## src/rtl/clk_div_pkg.sv

```systemverilog
// Shared definitions for the programmable clock divider: select encodings,
// default preset divisors and the clamp that keeps a zero divisor out of the datapath.
package clk_div_pkg;

    typedef enum logic [1:0] {
        SEL_P0   = 2'b00,
        SEL_P1   = 2'b01,
        SEL_P2   = 2'b10,
        SEL_PROG = 2'b11
    } sel_t;

    localparam int DEF_CNT_W   = 16;
    localparam int DEF_PRESET0 = 32;
    localparam int DEF_PRESET1 = 8;
    localparam int DEF_PRESET2 = 4;
    localparam int DEF_PCNT_W  = 8;

    // A divisor of 0 has no meaningful period, so it is promoted to 1.
    function automatic logic [31:0] clamp_div(input logic [31:0] d);
        return (d == 32'd0) ? 32'd1 : d;
    endfunction

endpackage

```

## src/rtl/clk_div_period_ctr.sv

```systemverilog
// Period counter: boundary detect plus registered clk_out, tick and period count.
// All outputs update one clk_in edge after the inputs; en=0 freezes everything except tick.
module clk_div_period_ctr #(
    parameter int CNT_W  = 16,
    parameter int PCNT_W = 8
) (
    input  logic              clk_in,
    input  logic              rst,
    input  logic              en,
    input  logic [CNT_W-1:0]  div,
    input  logic [CNT_W-1:0]  next_div,
    output logic              boundary,
    output logic              clk_out,
    output logic              tick,
    output logic [PCNT_W-1:0] period_cnt
);

    logic [CNT_W-1:0] cnt;
    logic [CNT_W-1:0] cnt_nxt;
    logic [CNT_W-1:0] div_nxt;
    logic [CNT_W:0]   half;
    logic             reload;
    logic             wrap;

    always_comb begin
        wrap     = (cnt == div - CNT_W'(1));
        boundary = en && (reload || wrap);
        cnt_nxt  = cnt;
        div_nxt  = div;
        if (boundary) begin
            cnt_nxt = '0;
            div_nxt = next_div;
        end else if (en) begin
            cnt_nxt = cnt + CNT_W'(1);
        end
        // High phase is ceil(D/2) of the divisor that will be in force after this edge.
        half = ({1'b0, div_nxt} + (CNT_W + 1)'(1)) >> 1;
    end

    always_ff @(posedge clk_in) begin
        if (rst) begin
            cnt        <= '0;
            reload     <= 1'b1;
            clk_out    <= 1'b0;
            tick       <= 1'b0;
            period_cnt <= '0;
        end else begin
            cnt  <= cnt_nxt;
            tick <= en && wrap;
            if (boundary) begin
                reload <= 1'b0;
            end
            if (en) begin
                clk_out <= ({1'b0, cnt_nxt} < half);
            end
            if (en && wrap) begin
                period_cnt <= period_cnt + PCNT_W'(1);
            end
        end
    end

endmodule

```

## src/rtl/clk_div_prog.sv

```systemverilog
// Programmable divider top: divisor select, programmed-divisor register and write handshake.
// Divisor changes land only at period boundaries; cfg_ready stays low while a write is pending.
module clk_div_prog
    import clk_div_pkg::*;
#(
    parameter int CNT_W   = DEF_CNT_W,
    parameter int PRESET0 = DEF_PRESET0,
    parameter int PRESET1 = DEF_PRESET1,
    parameter int PRESET2 = DEF_PRESET2,
    parameter int PCNT_W  = DEF_PCNT_W
) (
    input  logic              clk_in,
    input  logic              rst,
    input  logic              en,
    input  logic [1:0]        sel,
    input  logic              cfg_valid,
    input  logic [CNT_W-1:0]  cfg_div,
    output logic              cfg_ready,
    output logic              clk_out,
    output logic              tick,
    output logic [PCNT_W-1:0] period_cnt,
    output logic [CNT_W-1:0]  active_div
);

    localparam logic [CNT_W-1:0] P0 = CNT_W'(clamp_div(32'(PRESET0)));
    localparam logic [CNT_W-1:0] P1 = CNT_W'(clamp_div(32'(PRESET1)));
    localparam logic [CNT_W-1:0] P2 = CNT_W'(clamp_div(32'(PRESET2)));

    logic [CNT_W-1:0] prog_div;
    logic [CNT_W-1:0] next_div;
    logic             pending;
    logic             accept;
    logic             boundary;

    assign cfg_ready = ~pending;
    assign accept    = cfg_valid && ~pending;

    always_comb begin
        next_div = P0;
        case (sel_t'(sel))
            SEL_P0:   next_div = P0;
            SEL_P1:   next_div = P1;
            SEL_P2:   next_div = P2;
            SEL_PROG: next_div = prog_div;
            default:  next_div = P0;
        endcase
    end

    // An accept coinciding with a boundary keeps pending set: the boundary
    // consumes the old prog_div and the new value waits for the next one.
    always_ff @(posedge clk_in) begin
        if (rst) begin
            active_div <= P0;
            prog_div   <= P0;
            pending    <= 1'b0;
        end else begin
            if (boundary) begin
                active_div <= next_div;
            end
            if (accept) begin
                prog_div <= CNT_W'(clamp_div(32'(cfg_div)));
                pending  <= 1'b1;
            end else if (boundary) begin
                pending <= 1'b0;
            end
        end
    end

    clk_div_period_ctr #(
        .CNT_W  (CNT_W),
        .PCNT_W (PCNT_W)
    ) u_period_ctr (
        .clk_in     (clk_in),
        .rst        (rst),
        .en         (en),
        .div        (active_div),
        .next_div   (next_div),
        .boundary   (boundary),
        .clk_out    (clk_out),
        .tick       (tick),
        .period_cnt (period_cnt)
    );

endmodule

```

## config.mk

```make
export PLATFORM = asap7
export DESIGN_NAME = clk_div_prog
export DESIGN_NICKNAME = d
export VERILOG_FILES = /design/src/rtl/clk_div_pkg.sv /design/src/rtl/clk_div_period_ctr.sv /design/src/rtl/clk_div_prog.sv
export SDC_FILE = /design/constraint.sdc
export NUM_CORES = 1
export LEC_CHECK = 0
export ABC_AREA = 1
export BUFFER_PORTS_ARGS = -buffer_cell BUFx2_ASAP7_75t_R
export CAP_MARGIN = 40
export CORE_MARGIN = 1.2
export CORE_UTILIZATION = 30
export CORNER = WC
export DETAILED_ROUTE_END_ITERATION = 12
export PLACE_DENSITY = 0.53
export SETUP_SLACK_MARGIN = 20.0
export SLEW_MARGIN = 25
export SYNTH_ARGS = -nofsm -noshare
export SYNTH_HDL_FRONTEND = slang
export SYNTH_SLANG_ARGS = --single-unit
```

## constraint.sdc

```tcl
# times in ps, capacitances in fF
create_clock -name clk_in -period 1340 [get_ports clk_in]
set_input_delay 268 -clock clk_in [delete_from_list [all_inputs] [get_ports clk_in]]
set_output_delay 268 -clock clk_in [all_outputs]
set_load 1 [all_outputs]
```

==> results of run 1 <==
==> power groups by stage <==
stage	clock network [mW]	registers, mW	logic [mW]
final	0.0300	0.0456	0.0297
after global routing	0.0322	0.0457	0.0314
after CTS	0.0307	0.0456	0.0297
after detailed placement	0	0.0472	0.0296
after global placement	0	0.0472	0.0292
after floorplan	0	0.0466	0.0272
==> per-stage QoR <==
step,util [%],instances
floorplan,-,654
global route,33.71,807
detailed placement,32.94,790
finish,33.71,807
CTS,33.57,805
global placement,32.66,786
==> kinds of logic (layout without fill, tap and decap cells) <==
kind of cell	Yosys count	count (layout)	share of synthesized area (%)
AOI/OAI and AO/OA	108	108	16.36
xor gates and xnor gates	29	29	6.226
DFF	60	60	23.35
and+or+nand+nor	320	320	43.85
buffers and inverters	137	176	10.21
==> final timing paths <==
path,end,slack (ps),cells after the start
worst max-delay path,u_period_ctr.clk_out,252,27
worst min-delay path,u_period_ctr.reload,84,1
worst max register to register,u_period_ctr.clk_out,252,27
worst min register to register,u_period_ctr.reload,84,1
==> worst max-delay path, stage by stage, from the launching register on <==
cell	delay [ps]
DFFHQNx1	127
NAND2x2	78
NOR2x2	83
NAND2x1	48
XOR2x2	52
NAND2x1	27
AOI21x1	21
NAND2x1	27
NOR2x1	19
AOI21x1	45
BUFx6f	45
BUFx6f	45
NAND2x1	22
NAND2x1	37
NOR2x1	38
INVx2	27
NOR2x2	33
INVx2	32
NOR2x2	29
NAND2x2	37
NAND2x2	23
AOI21x1	28
NOR2x1	32
NAND2x2	26
NOR2x2	19
NAND2x1	25
NAND2x1	17
AOI21x1	18
==> Yosys cell counts, types with 3 or more instances <==
master    instances
INVx1           102
NAND2x1          96
NOR2x1           73
DFFHQNx1         60
OAI21x1          38
AOI21x1          35
AND2x2           34
BUFx2            25
OR3x1            24
XOR2x2           24
NAND2x2          19
NAND3x1          18
AND3x1           17
AO21x1           16
OA211x2          16
NOR3x1           12
NOR2x2            8
OR4x1             5
XNOR2x2           4
BUFx6f            3
NAND3x2           3
==> final cells by class <==
class                      instances  area [sq um]  area share, %
sequential                        60         17.50          21.46
clock buffer                      12         1.268          1.556
clock inverter                     3        0.2479         0.3040
tap                              114         3.324          4.077
timing repair buffer              57         4.811          5.901
multi-input combinational        457         49.79          61.07
inverter                         104         4.593          5.633
==> routing by layer <==
layer  wire length (um)  global-route usage (%)  up-vias
M7                    0                       0        -
M6                    0                       0        0
M5                   17                   1.024        0
M4                  109                   2.289       19
M3                  736                   11.64      149
M2                  715                   14.68     2620
M1                    -                       -     2120
==> state kept, by name (all words and copies together), names as in the netlist <==
register	count
u_period_ctr.period_cnt	8
prog_div	16
u_period_ctr.clk_out	1
u_period_ctr.cnt	16
active_div	16
u_period_ctr.tick	1
u_period_ctr.reload	1
pending	1
==> impl_metrics.env, run 1 <==
export IMPL_vias=4908
export IMPL_pwr_share_comb_pct=28.2
export IMPL_setup_viol=0
export IMPL_syn_area_sq_um=74.94
export IMPL_die_h_um=18.21
export IMPL_yosysSeqAreaShare_pct=23.35
export IMPL_avgSynthCellArea_sq_um=0.1146
export IMPL_postPlaceCellArea_sq_um=79.67
export IMPL_cts_tree="built"
export IMPL_ios=49
export IMPL_syn2layout_area_growth_pct=8.794
export IMPL_final_antenna_net_count=0
export IMPL_drcViolationCount=0
export IMPL_fin_crit_ps=1088
export IMPL_num_antenna_cells=0
export IMPL_clkPwrFrac_pct=28.5
export IMPL_routed_wirelength_um=1579
export IMPL_postCtsResizedCells=0
export IMPL_setup_ws_ps=252.2
export IMPL_die_area_sq_um=331.4
export IMPL_cp_arrival_ps=1158
export IMPL_rsz0062_at_grt="false"
export IMPL_ys_warn_count=1
export IMPL_ys_seq_elements=60
export IMPL_hold_path_startpoint="u_period_ctr.reload"
export IMPL_firstDrtPassIters=4
export IMPL_clock_skew_ps=5.881
export IMPL_crit_path_start_kind="flop"
export IMPL_hold_buffers=0
export IMPL_worst_pin_slew_ps=206.0
export IMPL_power_mw=0.1053
export IMPL_gp_congestion=0.5466
export IMPL_nFillCells=1205
export IMPL_die_w_um=18.21
export IMPL_maxSlewViolCount=0
export IMPL_grt_pass1_wl_um=2504
export IMPL_holdCritPathClass="reg -> reg"
export IMPL_clk_path_buf_depth=2
export IMPL_ir_worst_vdd_uv=429.7
export IMPL_hold_viol=0
export IMPL_syn_instance_count=654
export IMPL_core_area_sq_um=241.8
export IMPL_timing_slew_headroom_pct=35.62
export IMPL_end_kind="flop"
export IMPL_p_per_area_nw_per_um2=1291
export IMPL_setup_tns_final_ps=0
export IMPL_grt_overflow=0
export IMPL_status="finished, final reports clean"
export IMPL_cts_root_buf="BUFx4"
export IMPL_p_leak_nw=978.3
export IMPL_synth_area_top_cells="DFFHQNx1, NAND2x1, NOR2x1"
export IMPL_row_count=57
export IMPL_sw_frac_of_total_pct=33.66
export IMPL_p_sw_mw=0.03543
export IMPL_start_util_pct=30.99
export IMPL_post_cts_setup_buffers=0
export IMPL_layout_common_cells="INVx1, NAND2x1, NOR2x1, DFFHQNx1, BUFx2"
export IMPL_crit_fanout=20
export IMPL_period_share_pct=81.18
export IMPL_routedWlPerCell_um=1.957
export IMPL_fin_nets=711
export IMPL_synth_top_cell_by_area="DFFHQNx1"
export IMPL_cts_max_level=3
export IMPL_first_global_vias=4735
export IMPL_whs_ps=83.86
export IMPL_dp_hpwl_um=1308
export IMPL_numCtsBuffers=9
export IMPL_cap_violations=0
export IMPL_synth_cell_types=36
export IMPL_yosysTopAreaCellShare_pct=23.35
export IMPL_post_route_cell_area_sq_um=81.53
export IMPL_ys_flop_type="DFFHQNx1"
export IMPL_clock_latency_ps=91
export IMPL_cts_sink_count=60
export IMPL_required_ps=1410
export IMPL_syn_num_nets=676
export IMPL_fmax_mhz=919.2
export IMPL_crit_start="active_div[1]"
export IMPL_worst_setup_path_type="reg -> reg"
export IMPL_grt_total_usage_pct=6.088
export IMPL_drive_gt1_share_pct=27.27
export IMPL_port_buffers=48
export IMPL_rr_startpoint="active_div[1]"
export IMPL_p_int_mw=0.06884
export IMPL_layout_commonest_cell="INVx1"
export IMPL_dp_worst_setup_slack_ps=246.6
export IMPL_seqPwrFrac_pct=43.4
export IMPL_worst_setup_hold_path_clk_slew_ps=33
export IMPL_first_iter_violations=44
export IMPL_viasPerCell=6.082
export IMPL_async_flop_share_pct=0
export IMPL_grt_max_degree=25
(Power assumes the default switching activity.)
==> inputs of run 2 (changes only) <==
--- a/config.mk
+++ b/config.mk
@@ -5,14 +5,14 @@
 export SDC_FILE = /design/constraint.sdc
 export NUM_CORES = 1
 export LEC_CHECK = 0
-export ABC_AREA = 1
+export ABC_AREA = 0
 export BUFFER_PORTS_ARGS = -buffer_cell BUFx2_ASAP7_75t_R
 export CAP_MARGIN = 40
 export CORE_MARGIN = 1.2
 export CORE_UTILIZATION = 30
 export CORNER = WC
 export DETAILED_ROUTE_END_ITERATION = 12
-export PLACE_DENSITY = 0.53
+export PLACE_DENSITY = 0.55
 export SETUP_SLACK_MARGIN = 20.0
 export SLEW_MARGIN = 25
 export SYNTH_ARGS = -nofsm -noshare
==> constraint.sdc (replaced) <==
# times in ps, capacitances in fF
create_clock -name clk_in -period 880 [get_ports clk_in]
set_input_delay 176 -clock clk_in [delete_from_list [all_inputs] [get_ports clk_in]]
set_output_delay 176 -clock clk_in [all_outputs]
set_load 1 [all_outputs]
==> impl_metrics.env, run 2 <==
export IMPL_required_ps=949
export IMPL_fin_crit_ps=840.8
export IMPL_dp_worst_setup_slack_ps=34.16
export IMPL_m4_usage_pct=2.066
export IMPL_cts_tree="built"
export IMPL_whs_ps=100.4
export IMPL_die_w_um=17.13
export IMPL_routed_wirelength_um=1499
export IMPL_crit_fanout=7
export IMPL_numCtsBuffers=9
export IMPL_cts_max_level=3
export IMPL_ys_flop_type="DFFHQNx1"
export IMPL_yosysMostFrequentCell="DFFHQNx1"
export IMPL_async_flop_share_pct=0
export IMPL_clk_path_buf_depth=2
export IMPL_cap_violations=0
export IMPL_ir_worst_vdd_uv=830.1
export IMPL_hold_depth=2
export IMPL_row_count=54
export IMPL_core_area_sq_um=214.2
export IMPL_r2r_end="u_period_ctr.clk_out"
export IMPL_dp_hpwl_um=1155
export IMPL_path_common_cell="AND4x1"
export IMPL_final_antenna_net_count=0
export IMPL_drcViolationCount=0
export IMPL_grt_pass1_wl_um=2316
export IMPL_ys_warn_count=1
export IMPL_r2r_slack_ps=39
export IMPL_drive_gt1_share_pct=43.66
export IMPL_hold_viol=0
export IMPL_yosysTopAreaCellShare_pct=26.87
export IMPL_crit_buf_inv=1
export IMPL_avgSynthCellArea_sq_um=0.1219
export IMPL_first_iter_violations=123
export IMPL_firstDrtPassIters=4
export IMPL_cts_root_buf="BUFx4"
export IMPL_routedWlPerCell_um=2.166
export IMPL_gp_congestion=0.5353
export IMPL_cts_sink_count=60
export IMPL_p_per_area_nw_per_um2=2100
export IMPL_rr_startpoint="active_div[8]"
export IMPL_end_kind="flop"
export IMPL_layout_commonest_cell="BUFx2"
export IMPL_ios=49
export IMPL_m2_usage_pct=14.61
export IMPL_rsz0062_at_grt="false"
export IMPL_cp_arrival_ps=910
export IMPL_largestRegisters="active_div x16, prog_div x16, u_period_ctr.cnt x16"
export IMPL_timing_slew_headroom_pct=36.56
export IMPL_grt_total_usage_pct=6.090
export IMPL_hold_end="u_period_ctr.reload"
export IMPL_final_util_pct=33.97
export IMPL_synthTopCellsByCount="DFFHQNx1, AND3x1, INVx1, NAND2x1, OR3x1"
export IMPL_top_usage_layer="M2"
export IMPL_reg2reg_depth=14
export IMPL_grtUsagem3_pct=11.48
export IMPL_num_antenna_cells=0
export IMPL_cpPeakStageDelay_ps=104
export IMPL_port_buffers=48
export IMPL_die_h_um=17.13
export IMPL_die_area_sq_um=293.5
export IMPL_status="finished, final reports clean"
export IMPL_worst_setup_path_type="reg -> reg"
export IMPL_holdCritPathClass="reg -> reg"
export IMPL_grt_max_degree=43
export IMPL_vias=4977
export IMPL_crit_path_start_kind="flop"
export IMPL_grt_overflow=0
export IMPL_p_leak_nw=1002
export IMPL_clock_skew_ps=6.505
export IMPL_worst_setup_hold_path_clk_slew_ps=32
export IMPL_setup_viol=0
export IMPL_syn2layout_area_growth_pct=11.73
export IMPL_synth_area_top_cells="DFFHQNx1, AND3x1, NAND2x1"
export IMPL_crit_chain="AND4x1 > AND4x1 > OA21x2 > OAI22x1 > OR4x2 > BUFx2 > AND3x2 > OA211x2 > OA221x2 > OR3x1 > OR3x1 > AND4x1 > OR5x1 > OAI21x1"
export IMPL_syn_instance_count=534
export IMPL_crit_path_top_delay_cell="DFFHQNx1"
export IMPL_synth_top_cell_by_area="DFFHQNx1"
export IMPL_maxSlewViolCount=0
export IMPL_cp_top_family="simple AND/OR/NAND/NOR gates"
export IMPL_hold_path_startpoint="u_period_ctr.reload"
export IMPL_start_util_pct=30.41
export IMPL_yosysSeqAreaShare_pct=26.87
export IMPL_viasPerCell=7.192
export IMPL_synth_cell_types=42
export IMPL_power_mw=0.1528
export IMPL_worst_pin_slew_ps=203.0
export IMPL_clock_latency_ps=92
export IMPL_ys_seq_elements=60
export IMPL_syn_num_nets=556
export IMPL_period_share_pct=95.55
export IMPL_setup_ws_ps=39.16
export IMPL_first_global_vias=4537
export IMPL_syn_area_sq_um=65.11
export IMPL_layout_common_cells="BUFx2, DFFHQNx1, AND3x1, OR3x1, NAND2x1"
export IMPL_fmax_mhz=1189
export IMPL_fin_nets=601
export IMPL_setup_tns_final_ps=0
-- run 2: cell types whose count changed after synthesis, moves of 25 or more --
cell / change
OR2x2: +25
AOI21x1: -28
NAND2x1: -58
OA21x2: +26
NOR2x1: -55
INVx1: -63
-- run 2: cell type report --
type	count	area [sq um]
clock buffer	15	2.070
clock inverter	1	0.07290
fill	1037	141.4
inverter	39	1.764
multi-input combinational	391	42.35
sequential	60	17.50
tap	108	3.149
timing repair buffer	78	5.847
-- run 2: layer usage --
metal,vias up,wire length [um]
M1,1957,-
M2,2717,649
M3,274,685
M4,29,134
M5,0,30
M6,0,0
M7,-,0
-- run 2: cell families after synthesis --
kind of cell	synth area share, %
flops	26.87
simple gates	33.07
fa+ha+maj	0.2015
compound gates	22.01
xor+xnor	9.382
buf+inv	8.464
-- run 2: power breakdown --
| part | switching, mW | internal, mW | total (mW) |
|---|---|---|---|
| logic | 0.0127 | 0.0122 | 0.0258 |
| registers | 0.00195 | 0.0661 | 0.0682 |
| clock network | 0.0237 | 0.0351 | 0.0588 |
| total | 0.0384 | 0.113 | 0.153 |
-- run 2: how the worst max path moves through the flow --
stage                             start                    to  slack, ps  depth (start not counted)
after floorplan                      en  u_period_ctr.clk_out         20                         14
after global placement               en  u_period_ctr.clk_out         42                         14
after detailed placement             en  u_period_ctr.clk_out         34                         14
after CTS                 active_div[2]  u_period_ctr.clk_out         33                         13
after global routing      active_div[8]  u_period_ctr.clk_out         21                         14
final                     active_div[8]  u_period_ctr.clk_out         39                         14
-- run 2: what timing repair did --
item / in CTS / in global routing
setup buffers: 0 / 2
setup endpoints to repair: 0 / 1
gates resized for setup: 0 / 4
hold buffers: 0 / 0
-- run 2: through the flow --
step,cells,instance area [sq um]
floorplan,534,65.17
global placement,672,69.94
detailed placement,672,69.94
CTS,688,72.08
global route,692,72.75
finish,692,72.75
-- run 2: tightest hold or removal path, cell delays in order, from the launching register on --
cell and delay [ps]:
DFFHQNx1 75, INVx1 17, AO21x1 31
==> inputs of run 3 (changes only) <==
--- a/config.mk
+++ b/config.mk
@@ -17,4 +17,6 @@
 export SLEW_MARGIN = 25
 export SYNTH_ARGS = -nofsm -noshare
 export SYNTH_HDL_FRONTEND = slang
+export SYNTH_HIERARCHICAL = 1
+export SYNTH_MINIMUM_KEEP_SIZE = 0
 export SYNTH_SLANG_ARGS = --single-unit
==> impl_metrics.env, run 3 <==
export IMPL_ys_seq_elements=60
export IMPL_grt_total_usage_pct=6.069
export IMPL_layout_commonest_cell="BUFx2"
export IMPL_die_w_um=17.53
export IMPL_grt_overflow=0
export IMPL_setup_tns_final_ps=-46.29
export IMPL_status="finished with violations"
export IMPL_setup_ws_ps=-46.29
export IMPL_first_global_vias=5040
export IMPL_grt_max_degree=33
export IMPL_dp_cells=777
export IMPL_fin_crit_ps=926.3
export IMPL_syn_instance_count=572
export IMPL_layout_common_cells="BUFx2, DFFHQNx1, NAND2x1, INVx1, AND3x1"
export IMPL_violations="negative setup slack"
export IMPL_gp_congestion=0.5447
export IMPL_setup_viol=1
export IMPL_drive_gt1_share_pct=46.97
export IMPL_cts_sink_count=60
export IMPL_syn_num_nets=594
export IMPL_synth_area_top_cells="DFFHQNx1, NAND2x1, XNOR2x2"
export IMPL_numCtsBuffers=9
export IMPL_grt_pass1_wl_um=2382
export IMPL_yosysMostFrequentCell="DFFHQNx1"
export IMPL_worst_setup_hold_path_clk_slew_ps=29
export IMPL_die_area_sq_um=307.2
export IMPL_end_kind="flop"
export IMPL_rsz0062_at_grt="true"
export IMPL_syn_area_sq_um=68.64
export IMPL_core_area_sq_um=223.7
export IMPL_reg2reg_depth=16
export IMPL_drcViolationCount=0
export IMPL_required_ps=967
export IMPL_r2r_slack_ps=-46
export IMPL_first_iter_violations=86
export IMPL_hold_end="active_div[5]"
export IMPL_crit_path_start_kind="flop"
export IMPL_avgSynthCellArea_sq_um=0.1200
export IMPL_power_mw=0.1705
export IMPL_clk_path_buf_depth=2
export IMPL_fin_nets=709
export IMPL_ir_worst_vdd_uv=709.0
export IMPL_viasPerCell=6.566
export IMPL_instances_no_fill=802
export IMPL_num_antenna_cells=0
export IMPL_fmax_mhz=1080
export IMPL_port_buffers=48
export IMPL_cts_root_buf="BUFx4"
export IMPL_row_count=55
export IMPL_cap_violations=0
export IMPL_r2r_end="u_period_ctr/clk_out"
export IMPL_die_h_um=17.53
export IMPL_final_antenna_net_count=0
export IMPL_crit_fanout=8
export IMPL_syn2layout_area_growth_pct=19.35
export IMPL_hold_path_startpoint="active_div[5]"
export IMPL_clock_latency_ps=91
export IMPL_routed_wirelength_um=1528
export IMPL_yosysSeqAreaShare_pct=25.49
export IMPL_maxSlewViolCount=0
export IMPL_cts_max_level=3
export IMPL_hold_viol=0
export IMPL_worst_pin_slew_ps=194.4
export IMPL_hold_depth=2
export IMPL_timing_slew_headroom_pct=39.26
export IMPL_async_flop_share_pct=0
export IMPL_synth_cell_types=40
export IMPL_start_util_pct=30.68
export IMPL_synth_top_cell_by_area="DFFHQNx1"
export IMPL_rr_startpoint="active_div[1]"
export IMPL_holdCritPathClass="reg -> reg"
export IMPL_vias=5266
export IMPL_worst_setup_path_type="reg -> reg"
export IMPL_period_share_pct=105.3
export IMPL_synthTopCellsByCount="DFFHQNx1, NAND2x1, INVx1, BUFx2, AND3x1"
export IMPL_clock_skew_ps=5.971
export IMPL_yosysTopAreaCellShare_pct=25.49
export IMPL_hold_buffers=0
export IMPL_ys_flop_type="DFFHQNx1"
export IMPL_ys_warn_count=33
export IMPL_cts_tree="built"
export IMPL_routedWlPerCell_um=1.905
export IMPL_dp_hpwl_um=1258
export IMPL_p_per_area_nw_per_um2=2081
export IMPL_cp_arrival_ps=1013
export IMPL_largestRegisters="active_div x16, prog_div x16, u_period_ctr/cnt x16"
export IMPL_final_util_pct=36.62
export IMPL_firstDrtPassIters=4
export IMPL_p_leak_nw=1054
export IMPL_ios=49
## run 3: cell types whose count changed after synthesis, moves of 11 or more
| cell | before | now |
|---|---|---|
| INVx1 | 39 | 52 |
| OR2x2 | 27 | 16 |
| NOR2x1 | 18 | 33 |
| NAND2x1 | 38 | 55 |
| OA21x2 | 27 | 11 |
| BUFx2 | 35 | 51 |
## run 3: worst max-delay path by stage
stage,from,endpoint,slack [ps]
floorplan,active_div[1],u_period_ctr/clk_out,-77
global placement,active_div[3],u_period_ctr/clk_out,-32
detailed placement,active_div[3],u_period_ctr/clk_out,-46
CTS,active_div[0],u_period_ctr/clk_out,-42
global route,active_div[1],u_period_ctr/clk_out,-67
finish,active_div[1],u_period_ctr/clk_out,-46
## run 3: area by class of cell
type	instances	area (sq um)
inverters	53	2.406
well taps	110	3.208
clock inverters	1	0.07290
clock buffers	15	1.443
flip-flops and latches	60	17.50
multi-input cells	401	44.54
fillers	1129	141.8
repair buffers	162	12.76
## run 3: report_power, final
| part | internal [mW] | total (mW) | leakage (nW) | switching [mW] |
|---|---|---|---|---|
| combinational | 0.0283 | 0.0569 | 868 | 0.0277 |
| clock | 0.0213 | 0.0435 | 23.5 | 0.0222 |
| sequential | 0.0676 | 0.0701 | 162 | 0.00233 |
## run 3: logic make-up (layout without fill, tap and decap cells)
kind of cell	after synthesis	in the layout	share of synthesized area, %
compound gates	125	125	22.30
xor+xnor	44	44	10.30
fa+ha+maj	2	2	0.3823
buf+inv	111	231	10.05
flops	60	60	25.49
simple gates	230	230	31.48
## run 3: per-layer routing
layer,vias up,wire [um],track usage (%)
M7,-,0,0
M6,0,0,0
M5,0,17,1.140
M4,25,108,2.047
M3,217,744,12.13
M2,2844,658,14.14
M1,2180,-,-
## run 3: metrics by stage
stage               setup slack, ps  hold slack (ps)  instance area [sq um]
global placement             -31.93            101.0                  78.48
finish                       -46.29            102.0                  81.93
floorplan                    -76.57            88.67                  68.82
global route                 -66.85            104.4                  81.93
CTS                          -41.93            101.9                  81.33
detailed placement           -46.00            100.9                  79.39
## run 3: worst max-delay path, cell delays in order (launching register included)
cell      delay [ps]
DFFHQNx1          83
INVx1             20
OR5x1             84
BUFx6f            38
OR4x1             57
XNOR2x2           44
AO21x1            39
OR5x1             95
AO21x1            48
AO221x2           69
OR4x1             67
XOR2x2            55
AOI21x1           13
AO221x1           53
OR4x1             65
OA33x2            61
AO31x2            30
## run 3: timing repair
| item | in CTS | in global routing |
|---|---|---|
| cloned | 0 | 0 |
| setup buffers | 4 | 5 |
| endpoints found under the setup margin | 1 | 2 |
| pin swaps | 7 | 12 |
| resized for setup | 4 | 3 |
